File: src/rtl/dmem_lsu_ctrl.sv
// rtl/dmem_lsu_ctrl.sv - load/store sequencer between the memory stage and word-organised data memory
// Define DMEM_MISALIGN_SPLIT_EN to split word-crossing accesses; otherwise misaligned accesses are errors.
module dmem_lsu_ctrl #(
  parameter int unsigned MEM_BYTES = 4096
) (
  input  logic        clk,
  input  logic        rst_n,
  input  logic        req_valid,
  output logic        req_ready,
  input  logic        req_we,
  input  logic [1:0]  req_size,
  input  logic        req_unsigned,
  input  logic [31:0] req_addr,
  input  logic [31:0] req_wdata,
  output logic        rsp_valid,
  input  logic        rsp_ready,
  output logic [31:0] rsp_rdata,
  output logic        rsp_err,
  output logic [31:0] mem_addr,
  output logic [31:0] mem_din,
  output logic [3:0]  mem_we,
  input  logic [31:0] mem_dout
);

  typedef enum logic [1:0] {IDLE, ACC0, ACC1, RESP} state_e;

  localparam logic [32:0] LIMIT = 33'(MEM_BYTES);

  state_e      state_q, state_d;
  logic        we_q, we_d;
  logic [1:0]  size_q, size_d;
  logic        uns_q, uns_d;
  logic [31:0] addr_q, addr_d;
  logic [31:0] wdata_q, wdata_d;
  logic        err_q, err_d;
  logic [31:0] lo_q, lo_d;
  logic [31:0] hi_q, hi_d;

  logic [1:0]  last_ofs;
  logic [32:0] end_addr;
  logic        req_err;
  logic [3:0]  size_mask;
  logic [7:0]  lanes;
  logic [63:0] din_wide;
  logic [31:0] rd_word;
  logic [31:0] rd_ext;

  // End address is computed in 33 bits so requests near 0xFFFFFFFF cannot wrap into range.
  always_comb begin
    case (req_size)
      2'b00:   last_ofs = 2'd0;
      2'b01:   last_ofs = 2'd1;
      default: last_ofs = 2'd3;
    endcase
    end_addr = {1'b0, req_addr} + {31'b0, last_ofs};
    req_err  = (req_size == 2'b11) || (end_addr >= LIMIT);
`ifndef DMEM_MISALIGN_SPLIT_EN
    req_err  = req_err || (req_size == 2'b01 && req_addr[0])
                       || (req_size == 2'b10 && req_addr[1:0] != 2'b00);
`endif
  end

  // Lanes beyond bit 3 spill into the second word of a split access.
  always_comb begin
    case (size_q)
      2'b00:   size_mask = 4'b0001;
      2'b01:   size_mask = 4'b0011;
      default: size_mask = 4'b1111;
    endcase
    lanes    = {4'b0000, size_mask} << addr_q[1:0];
    din_wide = {32'b0, wdata_q} << {addr_q[1:0], 3'b000};
    rd_word  = 32'({hi_q, lo_q} >> {addr_q[1:0], 3'b000});
    case (size_q)
      2'b00:   rd_ext = uns_q ? {24'b0, rd_word[7:0]}  : {{24{rd_word[7]}}, rd_word[7:0]};
      2'b01:   rd_ext = uns_q ? {16'b0, rd_word[15:0]} : {{16{rd_word[15]}}, rd_word[15:0]};
      default: rd_ext = rd_word;
    endcase
  end

  always_comb begin
    state_d   = state_q;
    we_d      = we_q;
    size_d    = size_q;
    uns_d     = uns_q;
    addr_d    = addr_q;
    wdata_d   = wdata_q;
    err_d     = err_q;
    lo_d      = lo_q;
    hi_d      = hi_q;
    req_ready = 1'b0;
    rsp_valid = 1'b0;
    mem_addr  = 32'b0;
    mem_din   = 32'b0;
    mem_we    = 4'b0;
    case (state_q)
      IDLE: begin
        req_ready = 1'b1;
        if (req_valid) begin
          we_d    = req_we;
          size_d  = req_size;
          uns_d   = req_unsigned;
          addr_d  = req_addr;
          wdata_d = req_wdata;
          err_d   = req_err;
          lo_d    = 32'b0;
          hi_d    = 32'b0;
          state_d = req_err ? RESP : ACC0;
        end
      end
      ACC0: begin
        mem_addr = {addr_q[31:2], 2'b00};
        mem_din  = din_wide[31:0];
        mem_we   = we_q ? lanes[3:0] : 4'b0;
        lo_d     = mem_dout;
`ifdef DMEM_MISALIGN_SPLIT_EN
        state_d  = (|lanes[7:4]) ? ACC1 : RESP;
`else
        state_d  = RESP;
`endif
      end
      ACC1: begin
        mem_addr = {addr_q[31:2], 2'b00} + 32'd4;
        mem_din  = din_wide[63:32];
        mem_we   = we_q ? lanes[7:4] : 4'b0;
        hi_d     = mem_dout;
        state_d  = RESP;
      end
      default: begin
        rsp_valid = 1'b1;
        if (rsp_ready) state_d = IDLE;
      end
    endcase
  end

  assign rsp_rdata = (state_q == RESP && !we_q && !err_q) ? rd_ext : 32'b0;
  assign rsp_err   = (state_q == RESP) && err_q;

  always_ff @(posedge clk or negedge rst_n) begin
    if (!rst_n) begin
      state_q <= IDLE;
      we_q    <= 1'b0;
      size_q  <= 2'b0;
      uns_q   <= 1'b0;
      addr_q  <= 32'b0;
      wdata_q <= 32'b0;
      err_q   <= 1'b0;
      lo_q    <= 32'b0;
      hi_q    <= 32'b0;
    end else begin
      state_q <= state_d;
      we_q    <= we_d;
      size_q  <= size_d;
      uns_q   <= uns_d;
      addr_q  <= addr_d;
      wdata_q <= wdata_d;
      err_q   <= err_d;
      lo_q    <= lo_d;
      hi_q    <= hi_d;
    end
  end

endmodule

File: config.mk
export PLATFORM = ihp-sg13g2
export DESIGN_NAME = dmem_lsu_ctrl
export DESIGN_NICKNAME = d
export VERILOG_FILES = /design/src/rtl/dmem_lsu_ctrl.sv
export SDC_FILE = /design/constraint.sdc
export NUM_CORES = 1
export LEC_CHECK = 0
export ABC_AREA = 1
export BUFFER_PORTS_ARGS = -buffer_cell sg13g2_buf_2
export CAP_MARGIN = 5
export CORE_MARGIN = 25
export CORE_UTILIZATION = 25
export DETAILED_ROUTE_END_ITERATION = 8
export HOLD_SLACK_MARGIN = 0.03
export REMOVE_ABC_BUFFERS = 1
export SYNTH_ARGS = -nofsm -noshare
export SYNTH_HDL_FRONTEND = slang
export SYNTH_SLANG_ARGS = --single-unit
File: constraint.sdc
create_clock -name clk -period 1.5 [get_ports clk]
set_input_delay 0.075 -clock clk [delete_from_list [all_inputs] [get_ports clk]]
set_output_delay 0.075 -clock clk [all_outputs]
set_load 0.03 [all_outputs]
==> results of run 1 <==
==> metrics by stage <==
step                      std cells  hold slack [ns]
after global placement         1462           0.2502
after detailed placement       1462           0.2495
after global routing           1694           0.2218
final                          1694           0.2502
after floorplan                1066           0.1616
after CTS                      1674           0.2175
==> cell type report <==
class	instances	area [um^2]	area share, %
multi-input combinational	806	7965	32.80
timing repair buffer	578	7749	31.91
sequential	127	6234	25.67
clock buffer	49	1504	6.194
inverter	131	809.2	3.333
tie	2	14.52	0.05978
clock inverter	1	5.443	0.02242
==> how the worst max path moves through the flow <==
stage                           from            to  slack (ns)
after floorplan           state_q[0]    addr_q[13]       -1.97
after global placement     addr_q[2]  mem_addr[29]       -0.11
after detailed placement  addr_q[14]  mem_addr[30]       -0.11
after CTS                  addr_q[2]  mem_addr[27]       -0.44
after global routing       addr_q[2]  mem_addr[27]       -0.57
final                      addr_q[2]  mem_addr[27]       -0.41
==> placed cells by master, fill, tap and decap left out, drive strengths merged, types with 9 or more instances in the layout <==
cell type	count
a21oi	93
a22oi	9
buf	523
dfrbpq	127
dlygate4sd3	104
inv	132
mux2	48
nand2	221
nand2b	63
nand3	56
nor2	70
nor2b	19
nor3	45
o21ai	158
==> state kept, by name, summed over array words and instances, names as in the netlist <==
name and cells:
addr_q 32, lo_q 32, wdata_q 32, hi_q 24
size_q 2, state_q 2, err_q 1, uns_q 1
we_q 1
==> timing repair <==
action                                  CTS  global route
hold endpoints to repair                128             0
resized for setup                       273           157
setup buffers                            67            36
hold buffers                            104             0
endpoints found under the setup margin   97           112
pin swaps                                39            47
==> logic make-up (layout without fill, tap and decap cells) <==
logic type      after synthesis  after routing  share of synthesized area (%)
simple gates                490            490                          27.01
xor+xnor                      3              3                         0.2916
other cells                   1              2                        0.04860
buf+inv                     205            759                          8.785
flops                       127            127                          41.67
compound gates              265            265                          16.37
mux                          48             48                          5.832
==> power by group through the flow <==
stage / Combinational [mW] / Sequential (mW) / Clock (mW)
after floorplan: 4.30 / 7.50 / 0
after global placement: 7.03 / 7.55 / 0
after detailed placement: 7.14 / 7.58 / 0
after CTS: 8.99 / 7.58 / 4.57
after global routing: 10.8 / 7.75 / 4.78
final: 10.0 / 7.61 / 4.54
==> metal layers <==
layer / vias up / routed length [um] / track usage (%)
Metal2: 4587 / 27350 / 19.29
Metal4: 0 / 2996 / 0.4785
Metal3: 415 / 20850 / 11.25
Metal5: - / 0 / 0
Metal1: 4948 / - / -
==> critical path, stage by stage (launching register included) <==
cell,delay [ns]
dfrbpq_2,0.21
inv_8,0.03
nor2_2,0.06
nand2_2,0.07
buf_8,0.09
nor2_2,0.06
nand3_1,0.12
nor3_2,0.12
buf_8,0.11
nand3_1,0.11
nor3_2,0.13
buf_1,0.10
o21ai_1,0.07
a21oi_1,0.08
buf_2,0.13
==> impl_summary.txt, run 1 <==
----------------------------------------------------
[Run status]
  Run status ... complete, but fails checks
  Failing checks ... max-fanout violations, negative setup slack

[CTS]
  Clock latency of the later-clocked register in the worst-skew pair ... 0.37 ns
  Clock tree from TritonCTS ... done
  H-tree Lvls ... 5
  Number of buffers created by CTS ... 49
  Cell chosen for the clock root ... buf_8
  CTS max path bufs ... 3
  Number of clock sinks ... 127
  Clock input transition at the sequential cells of the worst setup and hold paths ... 0.03 ns

[Detailed routing]
  Total number of vias ... 9,950
  1st-pass router iterations ... 4
  Iteration-0 DRC Markers ... 747
  Average via count per standard cell ... 5.874
  Average wire per standard cell ... 30.22 um
  Final routed wirelength across all metal layers ... 51.19 mm
  Post-detailed-route count of antenna-violating nets ... 0
  Drt drc ... 0

[Die]
  N_taps ... 0
  Die Wd ... 294.4 um
  Count of standard-cell rows ... 64
  Vert. Die Dim ... 294.4 um
  Floorplan die area ... 86,670 um^2
  Initial Util ... 25.31%
  Count of boundary I/O pins ... 207
  CORE AREA ... 58,990 um^2

[STA]
  Achievable clock frequency ... 524.5 MHz
  Least setup slack across all paths after layout ... -0.4064 ns
  Pins over their fanout limit ... 1
  Final worst path period share ... 127.1%
  Worst slew margin ... 77.53%
  Setup skew after layout ... 0.006466 ns
  Worst-Margin Slew ... 0.5633 ns
  Shortest clock period the worst path allows after layout ... 1.906 ns
  Setup violation total in the final timing report ... 90
  Unrepaired setup endpoints after global routing ... yes
  Final Hold Viols ... 0
  Post-Route Setup TNS ... -9.639 ns
  Number of pins exceeding their max-slew limit in the final report ... 0

[Power]
  Total power divided by cell area ... 912.8 nW/um^2
  Largest voltage drop on the vdd net ... 12.30 mV
  Switching pwr ... 7.353 mW
  Total power ... 22.17 mW
  Clk pwr share ... 20.5%
  Internal power contribution ... 14.81 mW
  Switching fraction of total power ... 33.17%
  Combinational fraction of design power ... 45.2%
  Lkg Pwr ... 2402 nW
  Sequential fraction of design power ... 34.3%

[Logic synthesis]
  Library cell occupying the most area in the post-synthesis netlist ... dfrbpq_1
  Most common library cells after synthesis ... nand2_1, o21ai_1, inv_1, dfrbpq_1, a21oi_1
  Distinct cell type count after synthesis ... 31
  Per-instance average area after synthesis ... 13.11 um^2
  Yosys top cell area share ... 41.67%
  Sequential element share of the synthesized area ... 41.67%
  Summed instance area of the synthesized netlist ... 14,930 um^2
  Seq cells post-synth ... 127
  Top_reg_cell synth ... dfrbpq_1
  Leading cell type by number of instances after synthesis ... nand2_1
  Cells after Synth ... 1,139
  Synth area leaders ... dfrbpq_1, nand2_1, o21ai_1, mux2_1, a21oi_1
  Warnings from Yosys ... 1

[Worst hold path]
  Min-Delay Path Class ... in2reg
  Number of cells on the worst hold path ... 3
  Hold Path End ... wdata_q[5]
  Hold wc startpoint ... req_wdata[5]

[Finish]
  Design area ... 24,280 um^2
  Net count reported at finish ... 1,799
  Final Core Density ... 41.16%
  Antenna diode count ... 0
  Layout-stage area growth over the synthesis result ... 62.61%
  Count of fill cells added during filler insertion ... 3,609
  Share of post-route cells with drive strength above 1 ... 31.17%

[GRT]
  Total congestion overflow ... 0
  Global-route wire length before repair ... 73.95 mm
  Largest net degree at the start of global routing ... 17
  All-layer global routing usage ... 7.532%
  Antenna violations before repair ... 0
  Vias in the first global route ... 9,943

[Placed design]
  Instance area after placement ... 17,780 um^2
  RD Place Congestion ... 0.5364
  Post-Place Setup Slack ... -0.1073 ns
  DP Wirelength ... 38.36 mm
  Port Buf Inserts ... 204

[Setup path]
  Data arrival at the endpoint of the critical path ... 1.83 ns
  Sort of element at the end of the critical path ... primary output
  Endpoint of the worst register-to-register path ... lo_q[29]
  Nature of the critical path startpoint ... flop
  Number of cell instances on the worst register-to-register path ... 12
  CP Max Fanout ... 4
  Reg-to-reg critical path startpoint ... state_q[0]
  Required time at the endpoint of the critical path ... 1.42 ns
  Setup CP Type ... reg2out
  R2r setup slk ... 0.09 ns

[Job]
  Max capacitance violation total ... 0

----------------------------------------------------
No activity file was read; power rests on OpenSTA's default activity.
==> run 2, diff against run 1 <==
- ABC_AREA: 1 -> not set
- SLEW_MARGIN: not set -> 20
- clock period: 1.5 -> 2.2 ns (I/O delays scaled with it)
==> run 2 against run 1 <==
  * Via count down 28%
  * First-iteration DRC count fell by 48%
  * Register-to-register slack improved by 0.57 ns
  * Global-route usage is 1.0 points lower
  * Sequential share of layout area up 6.9 points
  * The run ends with max-fanout violations unresolved
  * Die area decreased by 6.4%
  * Cell count fell by 31%
  * Clock power decreased by 33%
  * Hold slack lost 0.21 ns
  * Utilization fell by 5.9 points
  * Power down 43%
  * Largest cell class unchanged
==> impl_summary.txt, run 2 <==
----------------------------------------------------
[Run status]
  Run status ... complete, but fails checks
  Failing checks ... max-fanout violations

[STA]
  Final Hold Viols ... 0 (unchanged)
  Least setup slack across all paths after layout ... 0.2405 ns (+0.6469 ns)
  Worst slew margin ... 78.91% (+1.4 points)
  Shortest clock period the worst path allows after layout ... 1.960 ns
  Setup violation total in the final timing report ... 0 (-100%)
  Final worst path period share ... 89.07%
  Minimum hold slack ... 0.03729 ns (-0.2129 ns)
  Achievable clock frequency ... 510.3 MHz
  Worst-Margin Slew ... 0.5288 ns (-0.03458 ns)
  Unrepaired setup endpoints after global routing ... no
  Pins over their fanout limit ... 1 (unchanged)
  Setup skew after layout ... 0.007392 ns (+0.0009263 ns)
  Number of pins exceeding their max-slew limit in the final report ... 0 (unchanged)
  Post-Route Setup TNS ... 0 ns (+9.639 ns)

[Die]
  Vert. Die Dim ... 284.9 um (-3.2%)
  CORE AREA ... 54,010 um^2 (-8.4%)
  N_taps ... 0 (unchanged)
  Floorplan die area ... 81,150 um^2 (-6.4%)
  Initial Util ... 25.53% (+0.22 points)
  Count of standard-cell rows ... 61 (-4.7%)
  Count of boundary I/O pins ... 207 (unchanged)
  Die Wd ... 284.9 um (-3.2%)

[Finish]
  Net count reported at finish ... 1,272 (-29%)
  Count of non-filler cells in the finished layout ... 1,167 (-31%)
  Share of post-route cells with drive strength above 1 ... 23.65% (-7.5 points)
  Count of fill cells added during filler insertion ... 3,414 (-5.4%)
  Leading registers by flop count ... addr_q (32), lo_q (32), wdata_q (32)
  Antenna diode count ... 0 (unchanged)
  Most common library cell in the layout ignoring fill and taps ... buf_2
  Final Core Density ... 35.31% (-5.9 points)
  Design area ... 19,070 um^2 (-21%)
  Layout-stage area growth over the synthesis result ... 38.30%
  Leading cell types in the layout, fill and taps excluded ... buf_2, dfrbpq_1, dlygate4sd3_1, mux2_1, buf_1

[Logic synthesis]
  Cells after Synth ... 776 (-32%)
  Sequential element share of the synthesized area ... 45.12% (+3.5 points)
  Warnings from Yosys ... 1 (unchanged)
  Summed instance area of the synthesized netlist ... 13,790 um^2 (-7.6%)
  Distinct cell type count after synthesis ... 37 (+19%)
  Yosys top cell area share ... 45.12% (+3.5 points)
  Leading cell type by number of instances after synthesis ... dfrbpq_1
  Library cell occupying the most area in the post-synthesis netlist ... dfrbpq_1
  Seq cells post-synth ... 127 (unchanged)
  Synth area leaders ... dfrbpq_1, mux2_1, mux4_1, a22oi_1, nand2_1
  Top_reg_cell synth ... dfrbpq_1
  Per-instance average area after synthesis ... 17.77 um^2 (+36%)
  Most common library cells after synthesis ... dfrbpq_1, mux2_1, a22oi_1, inv_1, nand2_1

[Detailed routing]
  Average wire per standard cell ... 34.96 um (+16%)
  Final routed wirelength across all metal layers ... 40.80 mm (-20%)
  Total number of vias ... 7,204 (-28%)
  Post-detailed-route count of antenna-violating nets ... 0 (unchanged)
  Drt drc ... 0 (unchanged)
  Iteration-0 DRC Markers ... 392 (-48%)
  1st-pass router iterations ... 4 (unchanged)
  Average via count per standard cell ... 6.173 (+5.1%)

[Power]
  Lkg Pwr ... 2330 nW (-3.0%)
  Total power ... 12.69 mW (-43%)
  Total power divided by cell area ... 665.1 nW/um^2 (-27%)
  Largest voltage drop on the vdd net ... 8.183 mV (-33%)

[CTS]
  CTS max path bufs ... 3 (unchanged)
  Clock input transition at the sequential cells of the worst setup and hold paths ... 0.03 ns (about the same)
  Clock latency of the later-clocked register in the worst-skew pair ... 0.37 ns (about the same)
  Number of buffers created by CTS ... 49 (unchanged)
  Number of clock sinks ... 127 (unchanged)
  H-tree Lvls ... 5 (unchanged)
  Clock tree from TritonCTS ... done
  Cell chosen for the clock root ... buf_8

[GRT]
  Vias in the first global route ... 7,586 (-24%)
  Global-route wire length before repair ... 59.32 mm (-20%)
  Antenna violations before repair ... 0 (unchanged)
  Largest net degree at the start of global routing ... 17 (unchanged)
  Total congestion overflow ... 0 (unchanged)
  All-layer global routing usage ... 6.515% (-1.0 points)

[Placed design]
  Post-Place Setup Slack ... 0.3651 ns (+0.4723 ns)
  Port Buf Inserts ... 204 (unchanged)
  DP Wirelength ... 32.30 mm (-16%)
  RD Place Congestion ... 0.5701 (+6.3%)
  Instance area after placement ... 15,830 um^2 (-11%)
  # placed instances ... 1,009 (-31%)

[Setup path]
  Reg-to-reg critical path startpoint ... state_q[0]
  Kind of cell adding the most delay to the critical path ... simple AND/OR/NAND/NOR gates
  Ordered cell list for the critical path ... and4_2 -> nand4_1 -> buf_2 -> nor4_2 -> nand4_1 -> xor2_1 -> nor2_2 -> buf_2
  Endpoint of the worst register-to-register path ... lo_q[9]
  Largest stage delay, worst path ... 0.24 ns (+0.03 ns)
  Number of cell instances on the worst register-to-register path ... 7 (-5)
  Nature of the critical path startpoint ... flop
  CP Max Fanout ... 8 (+4)
  Crit-path slowest cell ... nor4_2
  Data arrival at the endpoint of the critical path ... 1.85 ns (+0.02 ns)
  Buffers & Inverters on Critical Path ... 2 (-3)
  Setup CP Type ... reg2out
  R2r setup slk ... 0.66 ns (+0.57 ns)
  Required time at the endpoint of the critical path ... 2.09 ns (+0.67 ns)
  Sort of element at the end of the critical path ... primary output

[Job]
  Max capacitance violation total ... 0 (unchanged)

[Worst hold path]
  Min-Delay Path Class ... in2async

----------------------------------------------------
## run 2: cell types whose count changed in the layout (fill, tap and decap cells not counted), moves of 40 or more
cell,before,now
a21oi_2,43,0
a22oi_1,9,86
buf_1,150,91
buf_8,132,34
inv_1,117,77
mux2_1,48,91
nand2_1,201,62
nand2b_1,63,2
nand3_1,56,12
o21ai_1,158,29
## run 2: layer usage
layer / wire length (um) / track usage [%] / vias to the layer above
Metal1: - / - / 3667
Metal2: 21620 / 15.98 / 3395
Metal3: 18230 / 10.53 / 142
Metal4: 960 / 0.08962 / 0
Metal5: 0 / 0 / -
## run 2: timing repair
item                                    in CTS  in global routing
endpoints found under the setup margin       6                  7
hold endpoints to repair                   126                  0
gates resized for setup                      0                  2
setup buffers                                3                  2
hold buffers                               103                  0
pin swaps                                    1                  2
## run 2: cell families (layout without fill, tap and decap cells)
family          count (synthesis)  count (layout)  synth area share (%)
flops                         127             127                 45.12
mux                           124             124                 20.96
simple gates                  200             200                 12.57
xor+xnor                       32              32                 3.369
other cells                     1               2               0.05264
compound gates                149             149                 11.00
buf+inv                       143             533                 6.922
## run 2: cell type report
class | instances | area (um^2) | share of cell area [%]
multi-input combinational | 505 | 6619 | 34.70
sequential | 127 | 6222 | 32.62
timing repair buffer | 407 | 4295 | 22.52
clock buffer | 49 | 1504 | 7.886
inverter | 76 | 413.7 | 2.169
tie | 2 | 14.52 | 0.07610
clock inverter | 1 | 5.443 | 0.02854
## run 2: report_power, final
| part | total, mW | internal [mW] | switching [mW] |
|---|---|---|---|
| sequential | 5.38 | 4.67 | 0.714 |
| combinational | 4.26 | 2.16 | 2.10 |
| clock | 3.04 | 2.15 | 0.886 |
| total | 12.7 | 8.98 | 3.70 |
## run 2: worst max-delay path by stage
stage / from / to / cells after the start
finish: addr_q[3] / mem_addr[31] / 8
global placement: state_q[0] / rsp_rdata[11] / 7
CTS: addr_q[3] / mem_addr[31] / 8
global route: addr_q[3] / mem_addr[29] / 8
floorplan: addr_q[0] / rsp_rdata[16] / 5
detailed placement: state_q[0] / rsp_rdata[9] / 7
==> run 3, diff against run 2 <==
- clock period: 2.2 -> 2.3 ns (I/O delays scaled with it)
==> run 3 against run 2 <==
  * Largest cell class unchanged
  * Critical path depth stayed put
  * Clock skew rose by 0.029 ns
  * Clock power decreased by 4%
  * Combinational power decreased by 4%
  * The run still ends with max-fanout violations unresolved
  * Wire length down 0.46%
  * Count of clock-buffer cells in the layout stayed put
  * Hold slack improved by 0.25 ns
==> impl_summary.txt, run 3 (same netlist as run 2, synthesis figures left out) <==
----------------------------------------------------
[Run status]
  Run status ... complete, but fails checks
  Failing checks ... max-fanout violations

[STA]
  Pins over their fanout limit ... 1 (unchanged)
  Worst-Margin Slew ... 0.5514 ns (+0.02264 ns)
  Least setup slack across all paths after layout ... 0.2045 ns (-0.03601 ns)
  Worst slew margin ... 78.01% (-0.90 points)
  Minimum hold slack ... 0.2884 ns (+0.2511 ns)
  Setup violation total in the final timing report ... 0 (unchanged)
  Final worst path period share ... 91.11%
  Number of pins exceeding their max-slew limit in the final report ... 0 (unchanged)
  Unrepaired setup endpoints after global routing ... no
  Final Hold Viols ... 0 (unchanged)
  Shortest clock period the worst path allows after layout ... 2.096 ns
  Achievable clock frequency ... 477.2 MHz
  Setup skew after layout ... 0.03605 ns (+0.02865 ns)

[Finish]
  Most common library cell in the layout ignoring fill and taps ... buf_2
  Leading cell types in the layout, fill and taps excluded ... buf_2, dfrbpq_1, dlygate4sd3_1, mux2_1, buf_1
  Layout-stage area growth over the synthesis result ... 37.93%
  Antenna diode count ... 0 (unchanged)
  Sequential standard cell area ... 6222 um^2 (unchanged)
  Area used by multi-input combinational logic ... 6612 um^2 (-0.11%)
  Final Core Density ... 35.22% (-0.094 points)
  Net count reported at finish ... 1,268 (-0.31%)
  Share of post-route cells with drive strength above 1 ... 23.30% (-0.35 points)
  Leading registers by flop count ... addr_q (32), lo_q (32), wdata_q (32)
  Count of fill cells added during filler insertion ... 3,423 (+0.26%)

[Setup path]
  R2r setup slk ... 0.73 ns (+0.07 ns)
  Setup CP Type ... reg2out
  Top cell by count, worst path ... nand4_1
  Required time at the endpoint of the critical path ... 2.18 ns (+0.09 ns)
  Sort of element at the end of the critical path ... primary output
  Ordered cell list for the critical path ... and4_2 -> nand4_1 -> buf_1 -> nor4_2 -> nand4_1 -> xor2_1 -> nor2_2 -> buf_2
  CP Max Fanout ... 8 (unchanged)
  Crit-path slowest cell ... nor4_2
  Buffers & Inverters on Critical Path ... 2 (unchanged)
  Nature of the critical path startpoint ... flop
  Largest stage delay, worst path ... 0.31 ns (+0.07 ns)
  Data arrival at the endpoint of the critical path ... 1.98 ns (+0.13 ns)
  Kind of cell adding the most delay to the critical path ... simple AND/OR/NAND/NOR gates

[Die]
  CORE AREA ... 54,010 um^2 (unchanged)
  Initial Util ... 25.53% (unchanged)
  Die Wd ... 284.9 um (unchanged)
  Count of standard-cell rows ... 61 (unchanged)
  Floorplan die area ... 81,150 um^2 (unchanged)
  N_taps ... 0 (unchanged)
  Count of boundary I/O pins ... 207 (unchanged)
  Vert. Die Dim ... 284.9 um (unchanged)

[Worst hold path]
  Min-Delay Path Class ... in2reg

[CTS]
  CTS max path bufs ... 3 (unchanged)
  Clock latency of the later-clocked register in the worst-skew pair ... 0.39 ns (+0.02 ns)
  Clock tree from TritonCTS ... done
  Cell chosen for the clock root ... buf_8
  Number of buffers created by CTS ... 49 (unchanged)
  Clock input transition at the sequential cells of the worst setup and hold paths ... 0.03 ns (about the same)
  H-tree Lvls ... 5 (unchanged)
  Number of clock sinks ... 127 (unchanged)

[Detailed routing]
  Final routed wirelength across all metal layers ... 40.62 mm (-0.46%)
  1st-pass router iterations ... 4 (unchanged)
  Average via count per standard cell ... 6.188 (+0.25%)
  Drt drc ... 0 (unchanged)
  Total number of vias ... 7,197 (-0.097%)
  Average wire per standard cell ... 34.93 um (-0.11%)
  Iteration-0 DRC Markers ... 392 (unchanged)
  Post-detailed-route count of antenna-violating nets ... 0 (unchanged)

[Placed design]
  DP Wirelength ... 32.26 mm (-0.14%)
  Post-Place Setup Slack ... 0.5438 ns (+0.1787 ns)
  RD Place Congestion ... 0.5739 (+0.67%)
  Port Buf Inserts ... 204 (unchanged)

[GRT]
  Largest net degree at the start of global routing ... 17 (unchanged)
  Total congestion overflow ... 0 (unchanged)
  Vias in the first global route ... 7,566 (-0.26%)
  Global-route wire length before repair ... 59.01 mm (-0.52%)
  All-layer global routing usage ... 6.472% (-0.043 points)
  Antenna violations before repair ... 0 (unchanged)

[Power]
  Largest voltage drop on the vdd net ... 6.564 mV (-20%)
  Lkg Pwr ... 2330 nW (about the same)
  Total power divided by cell area ... 639.1 nW/um^2 (-3.9%)

[Job]
  Max capacitance violation total ... 0 (unchanged)

----------------------------------------------------
## run 3: changes by cell type in the layout (fill, tap and decap cells not counted)
cell / before / now
buf_2: 211 / 207
buf_8: 34 / 33
nor4_1: 5 / 6
nor4_2: 3 / 2
nor2_2: 6 / 7
nor2_1: 50 / 49
dlygate4sd3_1: 103 / 104
## run 3: report_power, final
group          total, mW  switching [mW]  internal (mW)
sequential          5.15           0.688           4.46
clock               2.93           0.867           2.06
combinational       4.07            2.01           2.06
total               12.2            3.56           8.59
## run 3: tightest hold or removal path, stage by stage
cell and delay, ns:
dlygate4sd3_1 0.34, buf_2 0.07, mux2_1 0.08
## run 3: worst paths after layout
check                         startpoint  depth (start not counted)            to
min in group asynchronous          rst_n                          2   wdata_q[27]
hold reg to reg                 hi_q[23]                          2      hi_q[23]
setup / recovery               addr_q[2]                          8  mem_addr[31]
hold / removal             req_wdata[12]                          3   wdata_q[12]
max in group asynchronous          rst_n                          5       hi_q[8]
setup reg to reg              state_q[1]                          8       hi_q[9]
## run 3: metal layers
metal	track usage (%)	vias up	wire length, um
Metal5	0	-	0
Metal4	0	0	786
Metal3	10.36	153	17960
Metal2	16.10	3403	21870
Metal1	-	3641	-
## run 3: cell type report
cell class              instances  share of cell area [%]
clock inverters                 1                 0.02861
inverters                      76                   2.175
multi-input cells             505                   34.76
clock buffers                  49                   7.907
flip-flops and latches        127                   32.71
repair buffers                403                   22.35
tie cells                       2                 0.07631
## run 3: repair_timing
action                     in CTS  in global routing
setup endpoints to repair       0                 17
hold buffers                  103                  1
gates resized for setup         0                  1
setup buffers                   0                  4
hold endpoints to repair      126                  3
## run 3: per-stage QoR
step / instance area (um^2) / cells / total power, mW / TNS [ns]
detailed placement: 15770 / 1005 / 9.105 / 0
CTS: 18970 / 1158 / 12.18 / 0
global placement: 15770 / 1005 / 9.014 / 0
floorplan: 13260 / 710 / 8.052 / -22.72
finish: 19020 / 1163 / 12.16 / 0
global route: 19020 / 1163 / 12.75 / 0
